===== src/rtl/sweep_freq_detector.sv =====
// Zero-crossing step estimator for the RX side of the 16-step frequency sweep.
// Counts hysteresis-qualified rising crossings per window and maps the count to a step index.
module sweep_freq_detector #(
  parameter int          WIN_LEN    = 65536,
  parameter int          STEP_CROSS = 8,
  parameter logic [15:0] HYST       = 16'd256,
  parameter int          LOCK_WINS  = 4
) (
  input  logic        GCLK,
  input  logic        reset,
  input  logic        MODULE_ENA,
  input  logic        DIN_VALID,
  input  logic [15:0] DIN,
  output logic [15:0] CROSS_CNT,
  output logic [3:0]  STEP_IDX,
  output logic        STEP_VALID,
  output logic        NO_SIGNAL,
  output logic        LOCKED,
  output logic        STEP_CHANGE
);

  localparam int SCW = $clog2(WIN_LEN);
  localparam int MW  = $clog2(LOCK_WINS + 1);
  localparam logic [SCW-1:0]     LAST_SAMP = SCW'(WIN_LEN - 1);
  localparam logic [16:0]        SC        = 17'(STEP_CROSS);
  localparam logic [16:0]        SC_HALF   = 17'(STEP_CROSS / 2);
  localparam logic [MW-1:0]      LOCK_N    = MW'(LOCK_WINS);
  localparam logic signed [16:0] HYST_P    = $signed({1'b0, HYST});
  localparam logic signed [16:0] HYST_N    = -HYST_P;

  typedef enum logic [1:0] {D_IDLE, D_SUB, D_DONE} div_state_t;

  div_state_t      r_state;
  logic            r_pos;
  logic [SCW-1:0]  r_samp_cnt;
  logic [15:0]     r_x_cnt;
  logic [15:0]     r_cross_cnt;
  logic            r_win_done;
  logic [16:0]     r_rem;
  logic [4:0]      r_q;
  logic [3:0]      r_idx;
  logic            r_no_signal;
  logic            r_locked;
  logic            r_step_valid;
  logic            r_step_change;
  logic            r_prev_ok;
  logic [MW-1:0]   r_match;

  logic signed [16:0] w_din_x;
  logic               w_above;
  logic               w_below;
  logic               w_rise;
  logic               w_last;
  logic [15:0]        w_x_next;
  logic               w_div_go;
  logic [3:0]         w_new_idx;
  logic               w_same;
  logic [MW-1:0]      w_match_next;

  assign w_din_x  = $signed({DIN[15], DIN});
  assign w_above  = w_din_x > HYST_P;
  assign w_below  = w_din_x < HYST_N;
  assign w_rise   = DIN_VALID && !r_pos && w_above;
  assign w_last   = DIN_VALID && (r_samp_cnt == LAST_SAMP);
  assign w_x_next = (r_x_cnt == 16'hFFFF) ? r_x_cnt : r_x_cnt + 16'(w_rise);

  // Quotient is capped at 17 so the divide length is bounded regardless of count.
  assign w_div_go     = (r_rem >= SC) && (r_q < 5'd17);
  assign w_new_idx    = (r_q >= 5'd16) ? 4'd15 : 4'(r_q - 5'd1);
  assign w_same       = r_prev_ok && (w_new_idx == r_idx);
  assign w_match_next = !w_same ? MW'(1) :
                        (r_match >= LOCK_N) ? LOCK_N : r_match + 1'b1;

  always_ff @(posedge GCLK) begin
    if (reset || !MODULE_ENA) begin
      r_state       <= D_IDLE;
      r_pos         <= 1'b0;
      r_samp_cnt    <= '0;
      r_x_cnt       <= '0;
      r_cross_cnt   <= '0;
      r_win_done    <= 1'b0;
      r_rem         <= '0;
      r_q           <= '0;
      r_idx         <= '0;
      r_no_signal   <= 1'b0;
      r_locked      <= 1'b0;
      r_step_valid  <= 1'b0;
      r_step_change <= 1'b0;
      r_prev_ok     <= 1'b0;
      r_match       <= '0;
    end else begin
      r_win_done    <= 1'b0;
      r_step_valid  <= 1'b0;
      r_step_change <= 1'b0;

      if (DIN_VALID) begin
        if (w_above)
          r_pos <= 1'b1;
        else if (w_below)
          r_pos <= 1'b0;
        if (w_last) begin
          r_cross_cnt <= w_x_next;
          r_samp_cnt  <= '0;
          r_x_cnt     <= '0;
          r_win_done  <= 1'b1;
        end else begin
          r_samp_cnt <= r_samp_cnt + 1'b1;
          r_x_cnt    <= w_x_next;
        end
      end

      case (r_state)
        D_IDLE: begin
          if (r_win_done) begin
            r_rem   <= {1'b0, r_cross_cnt} + SC_HALF;
            r_q     <= '0;
            r_state <= D_SUB;
          end
        end
        D_SUB: begin
          if (w_div_go) begin
            r_rem <= r_rem - SC;
            r_q   <= r_q + 1'b1;
          end else begin
            // Results are registered on entry to D_DONE so they are visible during it.
            r_step_valid <= 1'b1;
            r_state      <= D_DONE;
            if (r_q == 5'd0) begin
              r_no_signal <= 1'b1;
              r_match     <= '0;
              r_locked    <= 1'b0;
              r_prev_ok   <= 1'b0;
            end else begin
              r_no_signal   <= 1'b0;
              r_idx         <= w_new_idx;
              r_prev_ok     <= 1'b1;
              r_match       <= w_match_next;
              r_locked      <= (w_match_next >= LOCK_N);
              r_step_change <= r_locked && (w_new_idx != r_idx);
            end
          end
        end
        D_DONE: r_state <= D_IDLE;
        default: r_state <= D_IDLE;
      endcase
    end
  end

  assign CROSS_CNT   = r_cross_cnt;
  assign STEP_IDX    = r_idx;
  assign STEP_VALID  = r_step_valid;
  assign NO_SIGNAL   = r_no_signal;
  assign LOCKED      = r_locked;
  assign STEP_CHANGE = r_step_change;

endmodule


===== config.mk =====
export PLATFORM = ihp-sg13g2
export DESIGN_NAME = sweep_freq_detector
export DESIGN_NICKNAME = d
export VERILOG_FILES = /design/src/rtl/sweep_freq_detector.sv
export SDC_FILE = /design/constraint.sdc
export NUM_CORES = 1
export LEC_CHECK = 0
export BUFFER_PORTS_ARGS = -buffer_cell sg13g2_buf_2
export CAP_MARGIN = 20
export CORE_AREA = 24 24 172 175
export CTS_CLUSTER_SIZE = 5
export DETAILED_ROUTE_END_ITERATION = 8
export DIE_AREA = 0 0 196 199
export PLACE_DENSITY_LB_ADDON = 0.3
export SLEW_MARGIN = 10
export SYNTH_ARGS = -nofsm -noshare
export SYNTH_HDL_FRONTEND = slang
export SYNTH_SLANG_ARGS = --single-unit

===== constraint.sdc =====
create_clock -name GCLK -period 2 [get_ports GCLK]
set_input_delay 0.1 -clock GCLK [delete_from_list [all_inputs] [get_ports GCLK]]
set_output_delay 0.1 -clock GCLK [all_outputs]
set_load 0.01 [all_outputs]

======== After elaboration in Yosys (flattened, before gate mapping) ========
Index checks and enable logic that the tools add are counted.
storage, ports and cells
  register bits after elaboration ......... 86
  output and inout port bits .............. 24
  logic and storage cells ................. 86
  input port bits ......................... 20
operators by class
  magnitude comparators ................... 7
  reductions and logical operators ........ 22
  bitwise gates (word level) .............. 4
  mux-type cells .......................... 23
  equal/unequal tests ..................... 8
  add/subtract/negate cells ............... 7
operators by type and width
  cell                   number
  $mux 16                3
  $mux 17                2
  $pmux 17 s2            1
  $eq 16x16->1 const B   2
  $add 16x3->17 const B  1
  $ge 17x4->1 const B    1
  $sub 17x4->17 const B  1
  $add 16x1->16          1
  $add 16x1->16 const B  1
  $gt 16x10->1 const B   1
  $lt 16x9->1 const B    1
  $mux 5                 2
  $pmux 5 s2             1
  $mux 3                 3
  $reduce_and 2->1       4
  $mux 1                 7
  $ge 3x3->1 const B     2
  $logic_and 1x1->1      6
  $ne 2x2->1 const B     3
  $reduce_and 3->1       2
  $add 5x1->5 const B    1
  $ge 5x5->1 const B     1
  $logic_not 5->1        1
  $lt 5x5->1 const B     1
  other kinds (15)       22

======== Longest topological paths before layout ========
Gate-level depths: netlist (run 1).
  word-level depth ........................ 7
  mapped depth ............................ 12
  mapped depth without buffers ............ 7

======== Worst setup path before layout (run 1) ========
Ideal clock, no wire load.
  path type ............................... register to register
  from .................................... register r_samp_cnt[0]
  to ...................................... register r_cross_cnt[6], in the netlist CROSS_CNT[6]
  setup time .............................. 127 ps
  setup slack ............................. 590 ps
  buffers on the path ..................... 5
  cell stages (with the launch flop) ...... 13
  clock period less this slack ............ 1410 ps
  arrival ................................. 1283 ps
  required time ........................... 1873 ps
  path through ............................ dfrbpq_1 > and4_1 > buf_8 > and4_1 > buf_8 > and3_1 > buf_8 > nand3_1 > buf_4 > inv_8 > buf_16 > o21ai_1 > o21ai_1
on the way
  longest elaborated chain between the ends .. 3
ends and longest elaborated chain
  element                     RTL line  RTL
  from (decl)                 35        logic [SCW-1:0] r_samp_cnt;
  from (signal assigned)      107       r_samp_cnt <= r_samp_cnt + 1'b1;
  $eq 16x16->1                64        assign w_last = DIN_VALID && (r_samp_cnt == LAST_SAMP);
  $logic_and 1x1->1           64
  $reduce_and 2->1 (no line)  n/a
  to (signal assigned)        102       r_cross_cnt <= w_x_next;
  to (decl)                   37        logic [15:0] r_cross_cnt;
Every way passes these cells.
A chain may end at the register's enable or synchronous reset.

======== Worst setup path after layout (run 1) ========
Same ends and word-level chain as after synthesis.

==> run metrics, run 1 <==
worst r2r dst=CROSS_CNT[6]$_SDFFE_PP0P_; core area=21800 µm²; total vias in the final route=3994; Yosys reg bits=82; clk slew on worst S/H paths=0.03 ns; Metal2 track demand over resource=0.141; cts bufs inserted=17; Seq/Total Area, Yosys=0.466; post-synthesis area per instance=16.0 µm²; WL Metal4=323 µm; clock power share=0.435; routed wl Metal3=6370 µm; WS Path Type=reg2reg; Net Sw Power=0.610 mW; PortBufs=43; final hold violations=0; CTS Sinks=82; Routed WL=15400 µm; ANT cells=0; Slew headroom=0.818; clk buf depth=2; vias in the first global route=4057; gp weighted congestion=0.533; reg2reg path depth=8; initial antenna violation count=0; max-fanout violation count=1; CP peak stage delay=0.28 ns; hold path cells=4; Slew @ Worst Pin=0.455 ns; # fillers=1303; WL/cell=22.5 µm; Combinational Power Share=0.018; Synth warnings=1; TNS Setup=0 ns; Post-CTS Hold Buffers=0; non-filler cells, final=686; row cnt=39; hpwl dp=11800 µm; Pleak=770 nW; Tap Count=0; RSZ-0062 raised after global routing=false; Syn Inst Count=540; Slew Viols, Final=0; Pwr per Cell Area=400 nW/µm²; worst-path cell chain=and4_1, and4_1, and3_1, nand3_1, inv_8, buf_1, o21ai_1, o21ai_1; Reg2Reg Launch Point=r_samp_cnt[0]$_SDFFE_PP0P_; Period minus WS final=1.67 ns; chip width=196 µm; post-synth cell types=37; most used routing layer=Metal2; global route overflow=0; CP Max Fanout=8; setup ws final=0.325 ns; Max Cap Viol=0; GRT Metal4 Usage=0.000115; Clock Latency Late Sink=0.30 ns; Starting Density=0.395; Worst EP required=2.17 ns; CTS tree=done; wire length on Metal2=8760 µm; Worst path slowest cell=and4_1; area grow syn2layout=18.3%; CP Capture Type=register; Detailed Route Iter0 Violations=183; Detail Route Antenna Nets=0; final setup fails=0; DRC=0; Setup crit start kind=register; Initial DRT Pass Iterations=4; clk_skew=0.00828 ns; Switching Fraction=0.150; Pint=3.46 mW; Tot GR Track Use=0.0544; Post-CTS Setup Bufs=0; Inst Count DP=655; worst hold endpoint=r_pos$_SDFFE_PP0P_; failing checks=max-fanout violations; largest net degree at the start of global routing=17; first-pass GRT wire length=24900 µm; die height=199 µm; die area=39000 µm²; Cell Area, Synth=8610 µm²; fmax=597 MHz; clock root cell=buf_8; global routing Metal3 resource utilization=0.0832; critical path arrival=1.84 ns; Final Cycle Share=0.837; post_cts resized=0; nets=694; I/O pin total=44; reg2reg setup slack=0.33 ns; pre-CTS WS=0.320 ns; share of cells above drive strength 1=0.0991; vias per cell=5.82; Flop pwr share=0.547; Hold Crit Start=DIN[15]; worst hold path class=in2reg; worst vdd ir=0.00863 V; outcome=finished, violations left; H-tree depth=4
[worst max path at each step]
stage                          startpoint                         to  slack, ns  cells past startpoint
5_1_grt        r_samp_cnt[0]$_SDFFE_PP0P_  CROSS_CNT[6]$_SDFFE_PP0P_       0.20                      8
4_1_cts        r_samp_cnt[0]$_SDFFE_PP0P_  CROSS_CNT[6]$_SDFFE_PP0P_       0.31                      8
6_report       r_samp_cnt[0]$_SDFFE_PP0P_  CROSS_CNT[6]$_SDFFE_PP0P_       0.33                      8
2_1_floorplan  r_samp_cnt[0]$_SDFFE_PP0P_  CROSS_CNT[6]$_SDFFE_PP0P_       0.59                     12
3_5_place_dp   r_samp_cnt[0]$_SDFFE_PP0P_  CROSS_CNT[6]$_SDFFE_PP0P_       0.32                      8
3_3_place_gp   r_samp_cnt[0]$_SDFFE_PP0P_  CROSS_CNT[6]$_SDFFE_PP0P_       0.36                      8
[per-layer routing]
layer / vias up / part of all wire
Metal5: - / 0
Metal4: 0 / 0.021
Metal3: 79 / 0.41
Metal2: 1772 / 0.57
Metal1: 2143 / -
[cells by family (layout without fill, tap and decap cells)]
kind of cell           after synthesis  in the layout  share of synthesized area
multiplexers                         9              9                     0.0190
other                                1             82                   0.000842
AO/OA/AOI/OAI                      110            110                      0.127
XOR/XNOR                            32             32                     0.0539
AND/OR/NAND/NOR                    253            253                      0.271
buffers and inverters               53            118                     0.0619
flip-flops                          82             82                      0.466
[area by class of cell]
type | instances | area, µm² | area share
Sequential cell | 82 | 4020 | 0.394
Clock buffer | 17 | 749 | 0.0736
Clock inverter | 14 | 76.2 | 0.00748
Tie cell | 82 | 595 | 0.0584
Inverter | 16 | 99.8 | 0.00980
Multi-Input combinational cell | 404 | 4060 | 0.398
Timing Repair Buffer | 71 | 593 | 0.0582
[Yosys cell counts]
| master | number | share of area |
|---|---|---|
| buf_2 | 7 | 0.0074 |
| nor3_1 | 12 | 0.013 |
| inv_1 | 15 | 0.0095 |
| nand2_2 | 1 | 0.0013 |
| mux2_1 | 9 | 0.019 |
| buf_8 | 3 | 0.0082 |
| nor4_2 | 2 | 0.0051 |
| nor2b_2 | 1 | 0.0015 |
| and3_1 | 7 | 0.010 |
| and2_1 | 30 | 0.032 |
| buf_4 | 9 | 0.015 |
| nor2b_1 | 9 | 0.0095 |
| a21o_1 | 16 | 0.024 |
| a21oi_1 | 35 | 0.037 |
| or2_1 | 5 | 0.0053 |
| o21ai_1 | 50 | 0.053 |
| nand3_1 | 33 | 0.035 |
| and4_1 | 12 | 0.020 |
| a221oi_1 | 5 | 0.0084 |
| nand2b_1 | 7 | 0.0074 |
| or4_1 | 3 | 0.0051 |
| dfrbpq_1 | 82 | 0.47 |
| nor2_2 | 2 | 0.0025 |
| buf_16 | 1 | 0.0053 |
| nor2_1 | 45 | 0.038 |
| tiehi | 1 | 0.00084 |
| xor2_1 | 20 | 0.034 |
| nand3b_1 | 1 | 0.0015 |
| nand4_1 | 19 | 0.024 |
| buf_1 | 17 | 0.014 |
| xnor2_1 | 12 | 0.020 |
| nand2_1 | 51 | 0.043 |
| nor3_2 | 1 | 0.0019 |
| inv_8 | 1 | 0.0021 |
| a22oi_1 | 4 | 0.0050 |
| nor4_1 | 7 | 0.0088 |
| or3_1 | 5 | 0.0074 |
[sequential cells by signal, indices dropped and copies added, names as in the netlist]
name / cells
r_q: 5
r_rem: 14
STEP_CHANGE: 1
r_prev_ok: 1
CROSS_CNT: 16
r_x_cnt: 16
LOCKED: 1
r_state: 2
r_match: 2
NO_SIGNAL: 1
r_samp_cnt: 16
STEP_VALID: 1
r_pos: 1
r_win_done: 1
STEP_IDX: 4
[power groups by stage]
| stage | logic, mW | registers, mW | clock network, mW |
|---|---|---|---|
| finish | 0.0742 | 2.22 | 1.77 |
| global route | 0.0843 | 2.22 | 1.88 |
| CTS | 0.0715 | 2.22 | 1.82 |
| detailed placement | 0.0713 | 2.25 | 0 |
| global placement | 0.0707 | 2.24 | 0 |
| floorplan | 0.0444 | 2.24 | 0 |
[cell usage in the layout, fill, tap and decap left out, types with 5 or more instances in the layout]
cell type,Yosys,routed
dfrbpq_1,82,82
tiehi,1,82
mux2_1,9,9
buf_1,17,28
nor2b_1,9,9
nor3_1,12,12
nand2_1,51,51
nand3_1,33,33
a221oi_1,5,5
nor4_1,7,7
o21ai_1,50,50
inv_1,15,29
a21o_1,16,16
or2_1,5,5
nand2b_1,7,7
and3_1,7,7
nor2_1,45,45
xnor2_1,12,12
buf_2,7,43
a21oi_1,35,35
buf_16,1,16
or3_1,5,5
and2_1,30,30
xor2_1,20,20
nand4_1,19,19
and4_1,12,12
[metrics by stage]
stage | cell area, µm² | hold WS (ns) | total power, mW | utilization
floorplan | 9200 | 0.249 | 2.29 | -
detailed placement | 9360 | 0.282 | 2.32 | 0.430
global placement | 9360 | 0.282 | 2.32 | 0.430
finish | 10200 | 0.0439 | 4.07 | 0.467
CTS | 10200 | 0.0233 | 4.11 | 0.467
global route | 10200 | 0.0366 | 4.19 | 0.467
[critical path: cells and delay by family, from the launching register on]
family	cells	cell delay [ns]
compound gates	2	0.15
buf+inv	2	0.21
flops	1	0.21
simple gates	4	0.98
Note: power is estimated with default switching activity, not from simulation.
==> run 2: changes to the inputs <==
--- a/config.mk
+++ b/config.mk
@@ -5,12 +5,13 @@
 export SDC_FILE = /design/constraint.sdc
 export NUM_CORES = 1
 export LEC_CHECK = 0
+export ABC_AREA = 1
 export BUFFER_PORTS_ARGS = -buffer_cell sg13g2_buf_2
 export CAP_MARGIN = 20
-export CORE_AREA = 24 24 172 175
+export CORE_AREA = 24 24 170 173
 export CTS_CLUSTER_SIZE = 5
 export DETAILED_ROUTE_END_ITERATION = 8
-export DIE_AREA = 0 0 196 199
+export DIE_AREA = 0 0 194 197
 export PLACE_DENSITY_LB_ADDON = 0.3
 export SLEW_MARGIN = 10
 export SYNTH_ARGS = -nofsm -noshare
==> constraint.sdc (replaced) <==
create_clock -name GCLK -period 1.3 [get_ports GCLK]
set_input_delay 0.065 -clock GCLK [delete_from_list [all_inputs] [get_ports GCLK]]
set_output_delay 0.065 -clock GCLK [all_outputs]
set_load 0.01 [all_outputs]
==> run metrics, run 2 <==
non-filler cells, final=891 (+30%); crit-path leading delay family=simple AND/OR/NAND/NOR gates; worst hold endpoint=r_pos$_SDFFE_PP0P_; Slew @ Worst Pin=0.196 ns (-0.260 ns); Post-CTS Hold Buffers=0 (unchanged); Detail Route Antenna Nets=0 (unchanged); vias in the first global route=4687 (+16%); RSZ-0062 raised after global routing=true; Tap Count=0 (unchanged); Period minus WS final=1.60 ns (-0.0757 ns); row cnt=38 (-2.6%); WS Path Type=reg2reg; Syn Inst Count=607 (+12%); max-fanout violation count=1 (unchanged); vias per cell=5.11 (-12%); outcome=finished, violations left; worst r2r dst=CROSS_CNT[5]$_SDFFE_PP0P_; largest net degree at the start of global routing=17 (unchanged); cts bufs inserted=17 (unchanged); wire length on Metal2=9900 µm (+13%); commonest non-fill, non-tap cells in the layout=115 x buf_1, 87 x nand2_1, 82 x tiehi, 77 x dfrbpq_1, 75 x inv_1; Slew headroom=0.922 (+0.104); Worst Setup SP=r_samp_cnt[0]$_SDFFE_PP0P_; Synth area leaders=dfrbpq_1 48%, nand2_1 12%, nor2_1 6.5%; PortBufs=43 (unchanged); ANT cells=0 (unchanged); reg2reg path depth=12 (+4); Reg2Reg Launch Point=r_samp_cnt[0]$_SDFFE_PP0P_; worst-path cell chain=nand2_2, nor3_2, nand4_1, nor3_2, nand4_1, nor3_2, nand4_1, buf_1, nor2_2, buf_8, nand2_2, nand2_2; area grow syn2layout=40.7%; die area=38200 µm² (-2.0%); prevailing post-synth register cell=dfrbpq_1; DRC=0 (unchanged); worst vdd ir=0.0136 V (+57%); H-tree depth=4 (unchanged); fmax=625 MHz (+4.7%); Synth warnings=1 (unchanged); Starting Density=0.399 (+0.00414); hpwl dp=12600 µm (+6.7%); Worst EP required=1.48 ns (-0.69 ns); core area=21000 µm² (-3.8%); Pleak=637 nW (-17%); chip width=194 µm (-1.0%); Setup crit start kind=register; Slew Viols, Final=0 (unchanged); leading area contributor after synthesis=dfrbpq_1; Detailed Route Iter0 Violations=151 (-17%); Final Cycle Share=1.23 (+0.393); clk_skew=0.00561 ns (-0.00267 ns); Clock Latency Late Sink=0.30 ns (about the same); hold path cells=4 (unchanged); total vias in the final route=4552 (+14%); first-pass GRT wire length=28200 µm (+13%); Initial DRT Pass Iterations=4 (unchanged); final setup fails=68 (+68); Tot GR Track Use=0.0628 (+0.00842); Seq/Total Area, Yosys=0.480 (+0.0135); Routed WL=17100 µm (+10%); final hold violations=0 (unchanged); clk slew on worst S/H paths=0.03 ns (about the same); CP peak stage delay=0.19 ns (-0.09 ns); WL/cell=19.2 µm (-15%); Cell Area, Synth=8370 µm² (-2.8%); reg2reg setup slack=-0.30 ns (-0.62 ns); critical path arrival=1.78 ns (-0.06 ns); Inst Count DP=831 (+27%); CTS tree=done; clock root cell=buf_8; global route overflow=0 (unchanged); top post-synthesis cells by count=137 x nand2_1, 82 x dfrbpq_1, 75 x nor2_1, 70 x inv_1, 47 x nand3_1; post-synthesis area per instance=13.8 µm² (-14%); Worst Path Buf+Inv=2 (unchanged); WL Metal4=412 µm (+28%); worst hold path class=in2reg; CP Capture Type=register; Max Cap Viol=0 (unchanged); die height=197 µm (-1.0%); Hold Crit Start=DIN[15]; post-synth cell types=26 (-30%); Worst path slowest cell=dfrbpq_2; setup ws final=-0.299 ns (-0.624 ns); count leader, synth=nand2_1; commonest non-fill, non-tap cell in the layout=buf_1; gp weighted congestion=0.535 (+0.54%); nets=898 (+29%); register area=4030 µm² (+0.23%); Util after Layout=0.562 (+0.0944); failing checks=max-fanout violations, negative setup slack; I/O pin total=44 (unchanged); CP Max Fanout=8 (unchanged); share of cells above drive strength 1=0.230 (+0.131); # fillers=1198 (-8.1%); routed wl Metal3=6750 µm (+6.0%); CTS Sinks=82 (unchanged); TNS Setup=-14.16 ns (-14.16 ns); initial antenna violation count=0 (unchanged); multi-input logic area=4130 µm² (+1.7%); Yosys reg bits=82 (unchanged); Yosys top cell area share=0.480 (+0.0135); clk buf depth=2 (unchanged); Pwr per Cell Area=533 nW/µm² (+33%)
==> run 2: changes by cell type after synthesis, moves of 6 or more <==
cell	change
a21o_1	-12
a21oi_1	-6
and2_1	-26
and4_1	-12
buf_4	-7
inv_1	+55
mux2_1	-9
nand2_1	+86
nand3_1	+14
nor2_1	+30
nor3_1	+18
o21ai_1	-32
xor2_1	-16
==> run 2: tightest hold or removal path, cell delays in order <==
cell     delay, ns
buf_2         0.06
nand3_1       0.04
a21oi_1       0.06
nor2_1        0.05
==> run 2: what timing repair did <==
action	in CTS	in global routing
setup buffers	33	15
resized for setup	64	41
setup endpoints to repair	68	76
pin swaps	32	17
==> run 2: worst max path at each step <==
stage,to,slack [ns],depth (start not counted)
floorplan,r_rem[13]$_SDFFE_PP0P_,-0.40,12
global placement,CROSS_CNT[15]$_SDFFE_PP0P_,-0.22,12
detailed placement,CROSS_CNT[5]$_SDFFE_PP0P_,-0.28,11
CTS,CROSS_CNT[15]$_SDFFE_PP0P_,-0.26,12
global route,CROSS_CNT[5]$_SDFFE_PP0P_,-0.43,12
finish,CROSS_CNT[5]$_SDFFE_PP0P_,-0.30,12
==> run 2: per-stage QoR <==
| step | cell area (µm²) | worst slack [ns] | hold slack [ns] | power, mW |
|---|---|---|---|---|
| floorplan | 9090 | -0.396 | 0.189 | 3.52 |
| global placement | 10300 | -0.216 | 0.287 | 3.56 |
| detailed placement | 10300 | -0.278 | 0.296 | 3.56 |
| CTS | 11700 | -0.255 | 0.0274 | 6.33 |
| global route | 11800 | -0.434 | 0.0398 | 6.46 |
| finish | 11800 | -0.299 | 0.0467 | 6.28 |
==> run 2: power by group <==
group          total [mW]  switching [mW]  internal, mW
combinational       0.124          0.0858        0.0378
sequential           3.42         0.00145          3.42
clock                2.73           0.849          1.88
==> run 2: metal layers <==
layer	track usage	vias to the layer above	share of wire
Metal4	0.00276	0	0.024
Metal1	-	2504	-
Metal5	0	-	0
Metal3	0.0925	84	0.40
Metal2	0.163	1964	0.58
==> run 2: cells by family (layout without fill, tap and decap cells) <==
group / after synthesis / in the layout / synth area share
flip-flops: 82 / 82 / 0.480
buffers and inverters: 93 / 296 / 0.0678
other: 1 / 82 / 0.000867
AO/OA/AOI/OAI: 55 / 55 / 0.0639
XOR/XNOR: 18 / 18 / 0.0312
AND/OR/NAND/NOR: 358 / 358 / 0.356
==> run 2: final cells by class <==
| type | count | share of cell area |
|---|---|---|
| Timing Repair Buffer | 194 | 0.152 |
| Clock inverter | 14 | 0.00647 |
| Sequential cell | 82 | 0.342 |
| Tie cell | 82 | 0.0505 |
| Inverter | 70 | 0.0347 |
| Multi-Input combinational cell | 431 | 0.350 |
| Clock buffer | 18 | 0.0642 |
==> run 3: changes to the inputs <==
--- a/config.mk
+++ b/config.mk
@@ -9,6 +9,7 @@
 export BUFFER_PORTS_ARGS = -buffer_cell sg13g2_buf_2
 export CAP_MARGIN = 20
 export CORE_AREA = 24 24 170 173
+export CTS_BUF_LIST = sg13g2_buf_8
 export CTS_CLUSTER_SIZE = 5
 export DETAILED_ROUTE_END_ITERATION = 8
 export DIE_AREA = 0 0 194 197
==> run metrics, run 3 (synthesized netlist as in run 2, its figures left out) <==
setup ws final=-0.290 ns (+0.00885 ns); Pwr per Cell Area=462 nW/µm² (-13%); Pleak=649 nW (+1.8%); initial antenna violation count=0 (unchanged); worst r2r dst=CROSS_CNT[5]$_SDFFE_PP0P_; Worst EP required=1.41 ns (-0.07 ns); fmax=629 MHz (+0.56%); reg2reg path depth=12 (unchanged); H-tree depth=4 (unchanged); Setup crit start kind=register; Hold Crit Start=DIN[15]; WS Path Type=reg2reg; I/O pin total=44 (unchanged); share of cells above drive strength 1=0.220 (-0.0102); Net Sw Power=0.805 mW (-14%); die area=38200 µm² (unchanged); core area=21000 µm² (unchanged); worst hold endpoint=r_pos$_SDFFE_PP0P_; Cell Area, Placed=10300 µm² (unchanged); Post-CTS Hold Buffers=0 (unchanged); Flop pwr share=0.652 (+0.107); Slew headroom=0.924 (+0.00246); clock root cell=buf_8; pre-CTS WS=-0.278 ns (unchanged); RSZ-0062 raised after global routing=true; die height=197 µm (unchanged); first-pass GRT wire length=27800 µm (-1.2%); CTS tree=done; Inst Count DP=831 (unchanged); max-fanout violation count=1 (unchanged); Util after Layout=0.542 (-0.0203); PortBufs=43 (unchanged); critical path arrival=1.70 ns (-0.08 ns); Slew Viols, Final=0 (unchanged); cts bufs inserted=17 (unchanged); commonest non-fill, non-tap cells in the layout=112 x buf_1, 92 x nand2_1, 82 x tiehi, 77 x dfrbpq_1, 76 x inv_1; global route overflow=0 (unchanged); Detail Route Antenna Nets=0 (unchanged); clock power share=0.325 (-0.110); CP Capture Type=register; ANT cells=0 (unchanged); outcome=finished, violations left; clk slew on worst S/H paths=0.04 ns (about the same); WL/cell=18.9 µm (-1.3%); gp weighted congestion=0.535 (unchanged); # fillers=1247 (+4.1%); Starting Density=0.399 (unchanged); failing checks=max-fanout violations, negative setup slack; area grow syn2layout=35.6%; worst vdd ir=0.0206 V (+51%); worst hold path class=in2reg; total vias in the final route=4559 (+0.15%); Slew @ Worst Pin=0.190 ns (-0.00617 ns); row cnt=38 (unchanged); Detailed Route Iter0 Violations=218 (+44%); clk buf depth=2 (unchanged); non-filler cells, final=887 (-0.45%); chip width=194 µm (unchanged); smallest hold slack=0.109 ns (+0.0622 ns); CP Max Fanout=8 (unchanged); Max Cap Viol=0 (unchanged); CTS Sinks=82 (unchanged); Period minus WS final=1.59 ns (-0.00885 ns); Routed WL=16800 µm (-1.8%); Pwr Total=5.25 mW (-16%); hold path cells=4 (unchanged); vias in the first global route=4671 (-0.34%); Tot GR Track Use=0.0620 (-0.000873); Final Cycle Share=1.22 (-0.00681); TNS Setup=-13.52 ns (+0.648 ns); final setup fails=68 (unchanged); Finished Cell Area=11400 µm² (-3.6%); Reg2Reg Launch Point=r_samp_cnt[0]$_SDFFE_PP0P_; vias per cell=5.14 (+0.61%); Switching Fraction=0.153 (+0.00415); Initial DRT Pass Iterations=4 (unchanged); Combinational Power Share=0.023 (+0.003); reg2reg setup slack=-0.29 ns (about the same); DRC=0 (unchanged); clk_skew=0.00853 ns (+0.00292 ns); Pint=4.44 mW (-17%); final hold violations=0 (unchanged); Tap Count=0 (unchanged); commonest non-fill, non-tap cell in the layout=buf_1; largest net degree at the start of global routing=17 (unchanged); nets=894 (-0.45%); Clock Latency Late Sink=0.24 ns (-0.06 ns); hpwl dp=12600 µm (unchanged)
run 3: worst max-delay path by stage:
| stage | depth (start not counted) | start | slack, ns | to |
|---|---|---|---|---|
| final | 12 | r_samp_cnt[0]$_SDFFE_PP0P_ | -0.29 | CROSS_CNT[5]$_SDFFE_PP0P_ |
| after global routing | 12 | r_samp_cnt[0]$_SDFFE_PP0P_ | -0.44 | CROSS_CNT[7]$_SDFFE_PP0P_ |
| after CTS | 12 | r_samp_cnt[1]$_SDFFE_PP0P_ | -0.25 | CROSS_CNT[14]$_SDFFE_PP0P_ |
| after detailed placement | 11 | r_samp_cnt[1]$_SDFFE_PP0P_ | -0.28 | CROSS_CNT[5]$_SDFFE_PP0P_ |
| after global placement | 12 | r_samp_cnt[0]$_SDFFE_PP0P_ | -0.22 | CROSS_CNT[15]$_SDFFE_PP0P_ |
| after floorplan | 12 | r_rem[3]$_SDFFE_PP0P_ | -0.40 | r_rem[13]$_SDFFE_PP0P_ |
run 3: critical path, cell delays in order, from the launching register on:
cell and delay, ns:
dfrbpq_2 0.19, nand2_2 0.06, nor3_2 0.08, nand4_1 0.16, nor3_2 0.11, nand4_1 0.16
nor3_2 0.11, nand4_1 0.17, buf_1 0.11, nor2_2 0.10, buf_8 0.12, nand2_2 0.05
nand2_2 0.04
run 3: power groups by stage:
stage               sequential, mW  clock, mW  combinational, mW
finish                        3.42       1.71              0.123
global route                  3.42       1.86              0.140
CTS                           3.42       1.74              0.116
detailed placement            3.45          0              0.111
global placement              3.45          0              0.108
floorplan                     3.45          0             0.0639
run 3: per-layer routing:
| layer | wire [µm] | GRT usage | share of wire | vias to the layer above |
|---|---|---|---|---|
| Metal2 | 9610 | 0.162 | 0.57 | 1972 |
| Metal1 | - | - | - | 2488 |
| Metal5 | 0 | 0 | 0 | - |
| Metal4 | 430 | 0.00104 | 0.026 | 0 |
| Metal3 | 6720 | 0.0914 | 0.40 | 99 |
run 3: cell type report:
type / instances / area (µm²) / share of cell area
clock buffer: 17 / 401 / 0.0353
tie: 82 / 595 / 0.0524
clock inverter: 15 / 81.6 / 0.00719
multi-input combinational: 431 / 4100 / 0.361
sequential: 82 / 4030 / 0.355
inverter: 70 / 401 / 0.0353
timing repair buffer: 190 / 1750 / 0.154
run 3: what timing repair did:
item / 4_1_cts / 5_1_grt
endpoints found under the setup margin: 68 / 76
pin swaps: 28 / 19
gates cloned: 0 / 0
setup buffers: 32 / 8
gates resized for setup: 61 / 27
